--- src/rtl/fp_addsub_issue.sv ---
// ============================================================================
// Module   : fp_addsub_issue
// Brief    : Operand FIFO, hold/settle sequencer and result capture for the
//            FP add/sub unit. Optional macro ISSUE_EXC_COUNT_EN adds a
//            saturating count of delivered exception results (o_exc_count).
// Revision : 1.0 - initial release
// ============================================================================
`default_nettype none

module fp_addsub_issue #(
    parameter int WIDTH   = 32,
    parameter int DEPTH   = 4,
    parameter int LATENCY = 4
) (
    input  logic                     i_clk,
    input  logic                     i_rst,
    input  logic                     i_valid,
    output logic                     o_ready,
    input  logic [WIDTH-1:0]         i_operand_a,
    input  logic [WIDTH-1:0]         i_operand_b,
    input  logic                     i_add_sub,
    output logic [WIDTH-1:0]         o_operand_a,
    output logic [WIDTH-1:0]         o_operand_b,
    output logic                     o_add_sub_signal,
    input  logic [WIDTH-1:0]         i_result,
    input  logic                     i_exception,
    output logic                     o_valid,
    input  logic                     i_ready,
    output logic [WIDTH-1:0]         o_result,
    output logic                     o_exception,
`ifdef ISSUE_EXC_COUNT_EN
    output logic [15:0]              o_exc_count,
`endif
    output logic [$clog2(DEPTH):0]   o_count
);

    localparam int PW = $clog2(DEPTH);
    localparam int CW = PW + 1;
    localparam int EW = 2 * WIDTH + 1;
    localparam int LW = (LATENCY > 1) ? $clog2(LATENCY) : 1;
    localparam logic [CW-1:0] C_FULL   = CW'(DEPTH);
    localparam logic [LW-1:0] C_LAT_M1 = LW'(LATENCY - 1);

    typedef enum logic [1:0] {
        IDLE  = 2'd0,
        ISSUE = 2'd1,
        DONE  = 2'd2
    } state_t;

    state_t          state;
    state_t          state_nxt;
    logic [EW-1:0]   mem [DEPTH];
    logic [PW-1:0]   wr_ptr;
    logic [PW-1:0]   rd_ptr;
    logic [EW-1:0]   head;
    logic [LW-1:0]   settle_cnt;
    logic            push;
    logic            pop;
    logic            capture;
    logic            release_out;

    assign o_ready = (o_count != C_FULL);
    assign push    = i_valid && o_ready;
    assign head    = mem[rd_ptr];

    // FIFO storage needs no reset: occupancy and pointers define validity.
    always_ff @(posedge i_clk) begin
        if (push) begin
            mem[wr_ptr] <= {i_operand_a, i_operand_b, i_add_sub};
        end
    end

    always_ff @(posedge i_clk or negedge i_rst) begin
        if (!i_rst) begin
            wr_ptr  <= '0;
            rd_ptr  <= '0;
            o_count <= '0;
        end else begin
            if (push) begin
                wr_ptr <= wr_ptr + PW'(1);
            end
            if (pop) begin
                rd_ptr <= rd_ptr + PW'(1);
            end
            case ({push, pop})
                2'b10:   o_count <= o_count + CW'(1);
                2'b01:   o_count <= o_count - CW'(1);
                default: o_count <= o_count;
            endcase
        end
    end

    always_ff @(posedge i_clk or negedge i_rst) begin
        if (!i_rst) begin
            state <= IDLE;
        end else begin
            state <= state_nxt;
        end
    end

    always_comb begin
        state_nxt   = state;
        pop         = 1'b0;
        capture     = 1'b0;
        release_out = 1'b0;
        case (state)
            IDLE: begin
                if (o_count != '0) begin
                    pop       = 1'b1;
                    state_nxt = ISSUE;
                end
            end
            ISSUE: begin
                if (settle_cnt == '0) begin
                    capture   = 1'b1;
                    state_nxt = DONE;
                end
            end
            DONE: begin
                if (i_ready) begin
                    release_out = 1'b1;
                    // Back-to-back issue straight out of the handshake edge.
                    if (o_count != '0) begin
                        pop       = 1'b1;
                        state_nxt = ISSUE;
                    end else begin
                        state_nxt = IDLE;
                    end
                end
            end
            default: state_nxt = IDLE;
        endcase
    end

    always_ff @(posedge i_clk or negedge i_rst) begin
        if (!i_rst) begin
            o_operand_a      <= '0;
            o_operand_b      <= '0;
            o_add_sub_signal <= 1'b0;
            settle_cnt       <= '0;
            o_result         <= '0;
            o_exception      <= 1'b0;
            o_valid          <= 1'b0;
        end else begin
            if (pop) begin
                {o_operand_a, o_operand_b, o_add_sub_signal} <= head;
                settle_cnt <= C_LAT_M1;
            end else if ((state == ISSUE) && (settle_cnt != '0)) begin
                settle_cnt <= settle_cnt - LW'(1);
            end
            if (capture) begin
                o_result    <= i_result;
                o_exception <= i_exception;
                o_valid     <= 1'b1;
            end else if (release_out) begin
                o_valid <= 1'b0;
            end
        end
    end

`ifdef ISSUE_EXC_COUNT_EN
    always_ff @(posedge i_clk or negedge i_rst) begin
        if (!i_rst) begin
            o_exc_count <= '0;
        end else if (o_valid && i_ready && o_exception && (o_exc_count != 16'hFFFF)) begin
            o_exc_count <= o_exc_count + 16'd1;
        end
    end
`else
`endif

endmodule

`default_nettype wire

--- config.mk ---
export PLATFORM = ihp-sg13g2
export DESIGN_NAME = fp_addsub_issue
export DESIGN_NICKNAME = d
export VERILOG_FILES = /design/src/rtl/fp_addsub_issue.sv
export SDC_FILE = /design/constraint.sdc
export NUM_CORES = 1
export LEC_CHECK = 0
export BUFFER_PORTS_ARGS = -buffer_cell sg13g2_buf_2
export CAP_MARGIN = 0
export CORE_UTILIZATION = 30
export DETAILED_ROUTE_END_ITERATION = 16
export PLACE_DENSITY = 0.54
export SLEW_MARGIN = 30
export SYNTH_ARGS = -nofsm -noshare
export SYNTH_HDL_FRONTEND = slang
export SYNTH_SLANG_ARGS = --single-unit
--- constraint.sdc ---
create_clock -name i_clk -period 1 [get_ports i_clk]
set_input_delay 0.2 -clock i_clk [delete_from_list [all_inputs] [get_ports i_clk]]
set_output_delay 0.2 -clock i_clk [all_outputs]
set_load 0.01 [all_outputs]
* Word level (Yosys, flattened, before mapping)
Memories as Yosys holds them, arrays and structs flattened. A register that Yosys moved wholly into a read port is not among the register bits.
Index checks and enable logic that the tools add are counted.
** Word-level totals
- Register bits :: 45
- Memory bits (writable) :: 260
- Bits of input ports :: 102
- Logic and storage cells :: 52
- Memories kept :: 1
** Memory list
- mem :: depth 4, bits a word 65, read ports 1, clocked after Yosys merged registers in 1, write ports 1, RTL line 52 : logic [EW-1:0] mem [DEPTH];
** Cells by class
- Add/subtract/negate cells :: 5
- Eq/ne operators :: 8
- Muxes and demuxes :: 19
- Reduce and logical (&&, ||, !) cells :: 11
** Operators by type and width (count)
- 1-bit two-way mux :: 11
- 2-bit two-way mux :: 5
- 2-bit nonzero test :: 4
- 2-bit != test, second input constant :: 3
- 2-bit case mux with 3 select lines :: 1
- 3-bit case mux with 2 select lines :: 1
- 2-bit by 1-bit adder with 2-bit output, second input constant :: 2
- 2-bit by 1-bit == test with 1-bit output, second input constant :: 2
- 2-bit == test, second input constant :: 2
- 2-bit logical NOT :: 2
- 3-bit by 1-bit adder with 3-bit output, second input constant :: 1
- 3-bit != test, second input constant :: 1
- 3-bit AND reduction :: 1
- 3-bit nonzero test :: 1
- 3-bit by 1-bit subtractor with 3-bit output, second input constant :: 1
- 1-bit logical AND :: 2
- 1-bit case mux with 2 select lines :: 1
- 2-bit by 1-bit subtractor with 2-bit output, second input constant :: 1
- 1-bit logical NOT :: 1

* Longest topological paths before layout
Gate-level depths: netlist (run 1).
- Word-level depth :: 6
- Mapped depth :: 8
- Gate-level depth less buffers :: 4

* Worst setup path before layout (run 1)
OpenSTA, ideal clock, no wires.
- Path kind :: register to register
- Start point :: reg o_count[0]
- End point :: mem mem[3][14] in the netlist's numbering
- Arrival time :: 0.977 ns
- Required time :: 0.878 ns
- Setup slack :: -0.099 ns
- Cell stages (with the launch flop) :: 9
- Path buffers :: 4
- Path through :: dfrbpq_1 -> buf_8 -> nor2_2 -> nand2_2 -> and4_1 -> buf_4 -> buf_16 -> buf_16 -> mux2_1
** On the way
- Cells in the longest elaborated chain, start to end :: 4
** RTL lines
- start, declared :: RTL line 34 : output logic [$clog2(DEPTH):0] o_count
- start signal, assigned :: RTL line 86 : 2'b10: o_count <= o_count + CW'(1);
- start signal, assigned :: RTL line 87 : 2'b01: o_count <= o_count - CW'(1);
- start signal, assigned :: RTL line 88 : default: o_count <= o_count;
- 3-bit != test :: RTL line 62 : assign o_ready = (o_count != C_FULL);
- net o_ready :: RTL line 18 : output logic o_ready,
- 1-bit logical AND :: RTL line 63 : assign push = i_valid && o_ready;
- 1-bit two-way mux :: RTL line 68 : if (push) begin
- 1-bit two-way mux (implied by the code) :: RTL line 69 : mem[wr_ptr] <= {i_operand_a, i_operand_b, i_add_sub};
- end, declared :: RTL line 52
The timed path passes the listed nets, and every way through them passes these cells.

* Worst setup path after layout (run 1)
- Start point :: reg o_count[0]
- End point :: reg o_operand_a[21], read port of mem
** On the way
- Cells in the longest elaborated chain, start to end :: 4
** RTL lines
- 3-bit nonzero test (*) :: RTL line 108, 123
- 1-bit two-way mux (*) :: RTL line 108, 123
- 1-bit two-way mux :: RTL line 120 : if (i_ready) begin
- 1-bit case mux with 2 select lines (*) :: RTL line 106 : case (state)
- end, declared :: RTL line 22 : output logic [WIDTH-1:0] o_operand_a,
Every way passes the cells marked *; elsewhere a longest branch is shown, timed or not.
A chain may end at the register's enable or synchronous reset.

==> flow_summary.toml, run 1 <==
[yosys]
syn_area_sq_mm = 0.02893
ys_warn_count = 1
netlist_instances = 912
yosysSeqAreaShare_pct = 62.66
ys_types = 25
ys_ff_latch = 370
synth_area_leaders = "dfrbpq_1, mux2_1, mux4_1"
yosysTopAreaCell = "dfrbpq_1"
synth_top_area_share_pct = 62.66
syn_area_per_cell_sq_um = 31.72

[clocking]
clock-sinks = 370
clk_pin_slew_ns = 0.03
cts_made_buffers = 56
htree_levels = 3
hold_buffers = 0
clock_path_buffers = 3
clk_latency_ns = 0.28
ctsRootBufferMaster = "buf_16"
cts_tree = "built"

[worst_setup_path]
critical_path_class = "flop to flop"
crit_slowest_cell = "dfrbpq_2"
critPathBufInv = 5
cpPeakStageDelay_ns = 0.19
crit_family = "buffers and inverters"
crit_chain = "buf_1, nor3_2, nor3_2, buf_8, buf_16, buf_16, buf_16, mux2_1"
worstPathArrival_ns = 1.23
critPathCaptureType = "flop"
crit_required_ns = 1.16
crit_path_start_kind = "flop"
crit_fanout = 8
cp_common_cell = "buf_16"

[floorplan]
core_sq_mm = 0.09494
num_rows = 81
die_width_um = 345.5
initial_core_util_pct = 30.47
die_h_um = 345.5
io_pins = 205
die_area_sq_mm = 0.1194
n_tap_cell = 0

[sta]
setup_ws_ns = -0.07429
setup_violations = 228
max_freq_ghz = 0.9309
fin_worst_skew_ns = 0.006032
layout_min_cycle_time_ns = 1.074
finalHoldViolations = 0
drv_fanout = 0
drv_slew = 0
rsz0062_at_grt = "yes"
fin_crit_sh_pct = 107.4
slew_headroom_pct = 90.51
worstMarginPinSlew_ns = 0.2381

[detailed_routing]
ant_nets = 0
dr_total_vias = 8639
drc = 0
drtIter0Drc = 254
first_pass_iters = 4
vias_per_cell = 5.599
finalWirelength_um = 53000
wl_per_cell_um = 34.35

[power]
powerDensity_mw_per_mm2 = 1751
clockPowerShare_pct = 19.1
ir_drop_uv = 15270
p_seq_share_pct = 49.2
combPwrFrac_pct = 31.7
switching_share_pct = 20.45
internal-power_mw = 53.49
power_leakage_nw = 3900
power.switching_mw = 13.75

[run_status]
violations = "negative setup slack"
status = "complete, but fails checks"

[layout]
fillCellCount = 5440
antenna_cells = 0
final_area_sq_mm = 0.03841
synthToLayoutAreaGrowth_pct = 32.76
stdcell_count = 1543
final_nets = 1645
layout-drive-gt1-share_pct = 26.18

[global_routing]
grt_overflow = 0
grt_start_max_net_pins = 9
grt_pass1_vias = 10000
grtUsageTotal_pct = 5.754
antenna_found_initial = 0
grt_pass1_wl_um = 77640

[placement]
placed_cells = 1455
gp_congestion = 0.4792
dpl.hpwl_um = 39560
io_buffer_count = 204
placed_cell_area_sq_mm = 0.03372

[job]
max_cap_violations = 0

[min_path]
hold_class = "input pin to flop"
[Yosys cell counts (all sizes together)]
| cell | number |
|---|---|
| nor2b | 2 |
| dfrbpq | 370 |
| mux2 | 359 |
| xor2 | 1 |
| nand2 | 7 |
| a221oi | 2 |
| a21oi | 6 |
| tiehi | 1 |
| nand2b | 4 |
| inv | 7 |
| and3 | 2 |
| buf | 64 |
| nand3 | 3 |
| and4 | 2 |
| xnor2 | 4 |
| mux4 | 65 |
| o21ai | 5 |
| nor2 | 4 |
| nor3 | 4 |
[final cells by class]
cell class              instances  area, sq um  area share (%)
inverters                       7        39.92          0.1039
repair buffers                378         6236           16.24
multi-input cells             470         9478           24.68
clock buffers                  58         2631           6.850
tie cells                     260         1887           4.913
flip-flops and latches        370        18130           47.21
[per-layer routing]
layer	routed length [um]	GRT usage [%]	vias to the layer above
Metal4	281	0	0
Metal5	0	0	-
Metal1	-	-	4757
Metal2	27250	12.81	3861
Metal3	25460	10.37	21
[flip-flops by register name, indices dropped and copies added (netlist names)]
signal,flops
state,2
mem,260
o_add_sub_signal,1
o_operand_b,32
o_valid,1
o_count,3
o_operand_a,32
settle_cnt,2
rd_ptr,2
o_exception,1
o_result,32
wr_ptr,2
[per-stage QoR]
step | hold slack [ns] | utilization (%) | TNS, ns | setup slack [ns] | total power [mW]
after floorplan | 0.2790 | - | -8.415 | -0.05192 | 45.94
after global placement | 0.2915 | 35.49 | -36.86 | -0.2025 | 51.87
after detailed placement | 0.2959 | 35.52 | -43.19 | -0.5075 | 52.17
after CTS | 0.05303 | 39.69 | -11.92 | -0.1356 | 67.06
after global routing | 0.05185 | 40.45 | -25.77 | -0.1232 | 70.26
final | 0.1154 | 40.45 | -5.762 | -0.07429 | 67.24
[power groups by stage]
stage               registers, mW  clock network [mW]  logic, mW
floorplan                    32.8                   0       13.1
global placement             33.2                   0       18.7
detailed placement           33.3                   0       18.9
CTS                          33.2                13.1       20.8
global route                 33.7                13.6       22.9
finish                       33.1                12.8       21.3
[kinds of logic after synthesis]
group	Yosys count	synth area share, %
mux	424	31.08
flops	370	62.66
buf+inv	71	4.648
simple gates	28	0.8969
compound gates	13	0.4453
xor+xnor	5	0.2509
other cells	1	0.02509
[path summary, 6_finish.rpt]
kind | slack, ns | to | from | cells past startpoint
max in group asynchronous | 0.47 | state[1] | i_rst | 3
max reg2reg | -0.07 | o_operand_a[21] | o_count[0] | 8
min reg2reg | 0.30 | o_valid | o_valid | 2
max | -0.07 | o_operand_a[21] | o_count[0] | 8
min | 0.12 | o_result[19] | i_result[19] | 2
min in group asynchronous | 0.20 | o_operand_b[17] | i_rst | 2
[cell usage in the layout, fill, tap and decap left out]
| cell type | instances |
|---|---|
| a21oi_1 | 6 |
| a221oi_1 | 2 |
| and3_1 | 2 |
| and4_2 | 2 |
| buf_1 | 45 |
| buf_16 | 119 |
| buf_2 | 218 |
| buf_4 | 12 |
| buf_8 | 42 |
| dfrbpq_1 | 366 |
| dfrbpq_2 | 4 |
| inv_1 | 6 |
| inv_2 | 1 |
| mux2_1 | 359 |
| mux4_1 | 65 |
| nand2_1 | 5 |
| nand2_2 | 2 |
| nand2b_1 | 3 |
| nand2b_2 | 1 |
| nand3_1 | 3 |
| nor2_1 | 3 |
| nor2_2 | 1 |
| nor2b_1 | 2 |
| nor3_1 | 2 |
| nor3_2 | 2 |
| o21ai_1 | 5 |
| tiehi | 260 |
| xnor2_1 | 4 |
| xor2_1 | 1 |
[worst reg2reg max path, stage by stage (launching register included)]
cell      delay (ns)
dfrbpq_2        0.19
buf_1           0.08
nor3_2          0.04
nor3_2          0.14
buf_8           0.12
buf_16          0.08
buf_16          0.08
buf_16          0.08
mux2_1          0.15
[repair_timing]
| item | CTS | global route |
|---|---|---|
| pin swaps | 5 | 5 |
| setup buffers | 20 | 14 |
| setup endpoints to repair | 253 | 357 |
| resized for setup | 97 | 44 |
Note: power is estimated with default switching activity, not from simulation.
==> inputs of run 2 (changes only) <==
- CORE_UTILIZATION: 30 -> 25
- HOLD_SLACK_MARGIN: unset -> 0.06
- PLACE_DENSITY: 0.54 -> unset
- PLACE_DENSITY_LB_ADDON: unset -> 0.15
==> run 2 against run 1 <==
The run still ends with negative setup slack unresolved. Critical path depth did not move. Sequential cell count did not move. Combinational power fell by 2%. Cell area rose by 1.3%. Worst hold slack improved by 0.013 ns. Global-route usage fell by 0.62 points. Clock-buffer cell count did not move. Clock skew rose by 0.0012 ns. Non-clock buffer count rose by 44. Routed wire length rose by 4.8%. Critical path type unchanged. Critical endpoint is now o_operand_b[9]. Largest cell class unchanged. Highest routed layer unchanged.
==> flow_summary.toml, run 2 (synthesis results as in run 1) <==
[floorplan]
core_sq_mm = 0.1143
die_h_um = 375.2
die_width_um = 375.2
initial_core_util_pct = 25.30
io_pins = 205
n_tap_cell = 0
num_rows = 89
die_area_sq_mm = 0.1408

[detailed_routing]
drc = 0
vias_per_cell = 5.546
first_pass_iters = 4
wl_per_cell_um = 35.00
drtIter0Drc = 266
finalWirelength_um = 55550
dr_total_vias = 8801
ant_nets = 0

[worst_setup_path]
crit_path_start_kind = "flop"
crit_required_ns = 1.17
worstPathArrival_ns = 1.24
critical_path_class = "flop to flop"
crit_fanout = 8
critPathCaptureType = "flop"

[clocking]
htree_levels = 3
clock_path_buffers = 3
clk_pin_slew_ns = 0.03
cts_tree = "built"
clock-sinks = 370
clk_latency_ns = 0.29
ctsRootBufferMaster = "buf_16"
cts_made_buffers = 56

[placement]
dpl.hpwl_um = 40770
placed_cells = 1457
placed_cell_area_sq_mm = 0.03378
io_buffer_count = 204
pre_cts_ws_ns = -0.2333
gp_congestion = 0.4991

[layout]
synthToLayoutAreaGrowth_pct = 34.42
layout-drive-gt1-share_pct = 26.15
regMostFlops = "mem"
stdcell_count = 1587
final_area_sq_mm = 0.03889
layout_common_cells = "dfrbpq_1, mux2_1, tiehi, buf_2, buf_16"
antenna_cells = 0
final_nets = 1689
largest_reg_flops = 260
fillCellCount = 6983
final_common_cell = "dfrbpq_1"

[power]
ir_drop_uv = 16520
power_leakage_nw = 5074
powerDensity_mw_per_mm2 = 1722

[global_routing]
grt_pass1_wl_um = 81370
grt_pass1_vias = 10230
grt_overflow = 0
grt_start_max_net_pins = 9
grtUsageTotal_pct = 5.137
antenna_found_initial = 0

[sta]
setup_ws_ns = -0.07368
drv_fanout = 0
drv_slew = 0
max_freq_ghz = 0.9314
layout_min_cycle_time_ns = 1.074
rsz0062_at_grt = "yes"
worstMarginPinSlew_ns = 0.2246
slew_headroom_pct = 91.04
setup_violations = 300
fin_crit_sh_pct = 107.4
finalHoldViolations = 0
fin_worst_skew_ns = 0.007211

[job]
max_cap_violations = 0

[run_status]
status = "complete, but fails checks"
violations = "negative setup slack"

[min_path]
hold_class = "input pin to flop"
==> run 2: cell count changes in the layout (fill, tap and decap cells not counted), moves of 3 or more <==
cell	change
buf_16	-7
buf_1	-5
buf_4	-5
buf_2	+17
buf_8	+3
dlygate4sd3_1	+41
==> run 2: final timing paths <==
| path | from | end | slack, ns | cells after the start |
|---|---|---|---|---|
| setup reg to reg | o_count[1] | o_operand_b[9] | -0.07 | 8 |
| min in group asynchronous | i_rst | o_operand_b[1] | 0.19 | 2 |
| setup / recovery | o_count[1] | o_operand_b[9] | -0.07 | 8 |
| hold / removal | i_operand_a[19] | mem[3][52] | 0.13 | 2 |
| max in group asynchronous | i_rst | o_operand_a[31] | 0.47 | 3 |
| hold reg to reg | wr_ptr[1] | wr_ptr[1] | 0.31 | 1 |
==> run 2: metrics by stage <==
step	util, %	setup TNS, ns	hold slack [ns]	total power, mW
floorplan	-	-8.415	0.2790	45.94
global placement	29.55	-39.96	0.2913	52.35
detailed placement	29.55	-38.81	0.2976	52.41
CTS	33.56	-18.49	0.06161	67.17
global route	34.01	-35.41	0.06211	70.15
finish	34.01	-8.958	0.1285	66.97
==> run 2: cell type report <==
class                      count  area [sq um]  area share (%)
sequential                   370         18130           46.64
timing repair buffer         422          6704           17.24
multi-input combinational    470          9486           24.39
clock buffer                  58          2631           6.766
inverter                       7         43.55          0.1120
tie                          260          1887           4.853
==> run 2: worst max-delay path: stages (launching register included) <==
cell and delay, ns:
dfrbpq_2 0.19, buf_2 0.08, buf_8 0.07, nor3_2 0.03, nor3_2 0.11, buf_2 0.13, buf_8 0.10, buf_8 0.09
mux2_1 0.15
==> run 2: repair_timing <==
item	in CTS	in global routing
resized for setup	84	39
setup buffers	20	13
pin swaps	3	3
hold buffers	40	1
hold endpoints to repair	43	1
endpoints found under the setup margin	309	367
==> run 2: report_power, final <==
group	internal [mW]	total (mW)	switching [mW]
Clock	8.43	13.0	4.53
Combinational	14.2	20.9	6.78
Sequential	30.6	33.1	2.48
Total	53.2	67.0	13.8
==> run 2: per-layer routing <==
metal | GRT usage, % | vias up | wire [um]
Metal1 | - | 4842 | -
Metal2 | 11.27 | 3944 | 27970
Metal3 | 9.395 | 15 | 27480
Metal4 | 0 | 0 | 94
Metal5 | 0 | - | 0
==> inputs of run 3 (changes only) <==
- CELL_PAD_IN_SITES_DETAIL_PLACEMENT: unset -> 1
- CELL_PAD_IN_SITES_GLOBAL_PLACEMENT: unset -> 2
==> run 3 against run 2 <==
The flow still finishes with violations (negative setup slack). Clock-buffer cell count is the same. Routed wire length up 4.5%. Die area unchanged. Critical endpoint is now mem[1][28]. Sequential cell count unchanged.
==> flow_summary.toml, run 3 (synthesis results as in run 1) <==
[worst_setup_path]
worstPathArrival_ns = 1.25
critPathBufInv = 2
crit_fanout = 8
crit_slowest_cell = "and4_2"
crit_family = "simple AND/OR/NAND/NOR gates"
cpPeakStageDelay_ns = 0.27
critPathCaptureType = "flop"
ff2ff_setup_slack_ns = -0.08
crit_required_ns = 1.17
crit_path_start_kind = "flop"
cp_common_cell = "buf_16"
critical_path_class = "flop to flop"
crit_chain = "nor2_2, nand2_2, and4_2, buf_16, buf_16, mux2_1"

[detailed_routing]
finalWirelength_um = 58050
dr_total_vias = 8943
wl_per_cell_um = 36.76
first_pass_iters = 4
vias_per_cell = 5.664
drc = 0
drtIter0Drc = 206
ant_nets = 0

[run_status]
status = "complete, but fails checks"
violations = "negative setup slack"

[clocking]
clk_pin_slew_ns = 0.02
cts_made_buffers = 56
ctsRootBufferMaster = "buf_16"
cts_tree = "built"
htree_levels = 3
clock-sinks = 370
clk_latency_ns = 0.29
clock_path_buffers = 3

[sta]
drv_slew = 0
fin_crit_sh_pct = 108.3
slew_headroom_pct = 90.31
worstMarginPinSlew_ns = 0.2429
setup_ws_ns = -0.08346
max_freq_ghz = 0.9230
finalHoldViolations = 0
rsz0062_at_grt = "yes"
finalSetupTns_ns = -10.24
fin_worst_skew_ns = 0.006146
layout_min_cycle_time_ns = 1.083
setup_violations = 250
drv_fanout = 0

[floorplan]
n_tap_cell = 0
initial_core_util_pct = 25.30
io_pins = 205
die_h_um = 375.2
core_sq_mm = 0.1143
num_rows = 89
die_area_sq_mm = 0.1408
die_width_um = 375.2

[global_routing]
grtUsageTotal_pct = 5.340
grt_pass1_vias = 10450
grt_overflow = 0
antenna_found_initial = 0
grt_pass1_wl_um = 84870
grt_start_max_net_pins = 9

[power]
ir_drop_uv = 14560
power.total_mw = 68.22
powerDensity_mw_per_mm2 = 1729
power_leakage_nw = 4965

[layout]
stdcell_count = 1579
layout_common_cells = "dfrbpq_1, mux2_1, tiehi, buf_2, buf_16"
antenna_cells = 0
largest_reg_flops = 260
synthToLayoutAreaGrowth_pct = 36.40
final_util_pct = 34.51
final_nets = 1681
layout-drive-gt1-share_pct = 26.16
final_common_cell = "dfrbpq_1"
regMostFlops = "mem"

[min_path]
hold_class = "input pin to flop"

[placement]
io_buffer_count = 204
dpl.hpwl_um = 42310
placed_cells = 1464
gp_congestion = 0.5078

[job]
max_cap_violations = 0
## run 3: cell count changes in the layout (fill, tap and decap cells not counted), moves of 2 or more
cell | previous run | this run
buf_8 | 45 | 50
buf_1 | 40 | 38
buf_16 | 112 | 129
dlygate4sd3_1 | 41 | 36
buf_2 | 235 | 213
## run 3: metal layers
layer / part of all wire (%) / routed length, um / GRT usage, %
Metal5: 0 / 0 / 0
Metal4: 0.37 / 213 / 0
Metal3: 48 / 27730 / 9.362
Metal2: 52 / 30110 / 12.22
## run 3: layout make-up
| class | count | area [sq um] |
|---|---|---|
| Clock buffer | 58 | 2631 |
| Fill cell | 7277 | 74870 |
| Inverter | 7 | 38.10 |
| Multi-Input combinational cell | 470 | 9484 |
| Sequential cell | 370 | 18130 |
| Tie cell | 260 | 1887 |
| Timing Repair Buffer | 414 | 7283 |
## run 3: through the flow
stage                     setup WS, ns  hold WS (ns)  area, sq um
after floorplan               -0.05192        0.2790        31090
after global placement         -0.2350        0.2903        34040
after detailed placement       -0.2549        0.2904        34050
after CTS                      -0.1159       0.06107        39040
after global routing           -0.1633       0.06740        39460
final                         -0.08346        0.1288        39460
## run 3: report_power, final
group | internal (mW) | switching [mW] | total (mW)
Sequential | 30.6 | 2.55 | 33.1
Combinational | 15.1 | 6.96 | 22.1
Clock | 8.43 | 4.57 | 13.0
Total | 54.1 | 14.1 | 68.2
## run 3: what timing repair did
item / 4_1_cts / 5_1_grt
setup buffers: 13 / 13
resized for setup: 116 / 38
hold buffers: 36 / 0
pin swaps: 5 / 7
hold endpoints to repair: 37 / 0
endpoints found under the setup margin: 345 / 349
## run 3: path summary, 6_finish.rpt
kind / endpoint / cells after the start / startpoint
setup / recovery: mem[1][28] / 6 / o_count[0]
hold / removal: mem[3][43] / 2 / i_operand_a[10]
setup reg to reg: mem[1][28] / 6 / o_count[0]
hold reg to reg: o_valid / 2 / o_valid
max in group asynchronous: o_result[15] / 5 / i_rst
min in group asynchronous: o_operand_b[24] / 2 / i_rst
## run 3: worst register-to-register path: cells and delay by family, from the launching register on
family,cells,stage delay [ns]
multiplexers,1,0.16
flip-flops,1,0.19
buffers and inverters,2,0.23
AND/OR/NAND/NOR,3,0.39
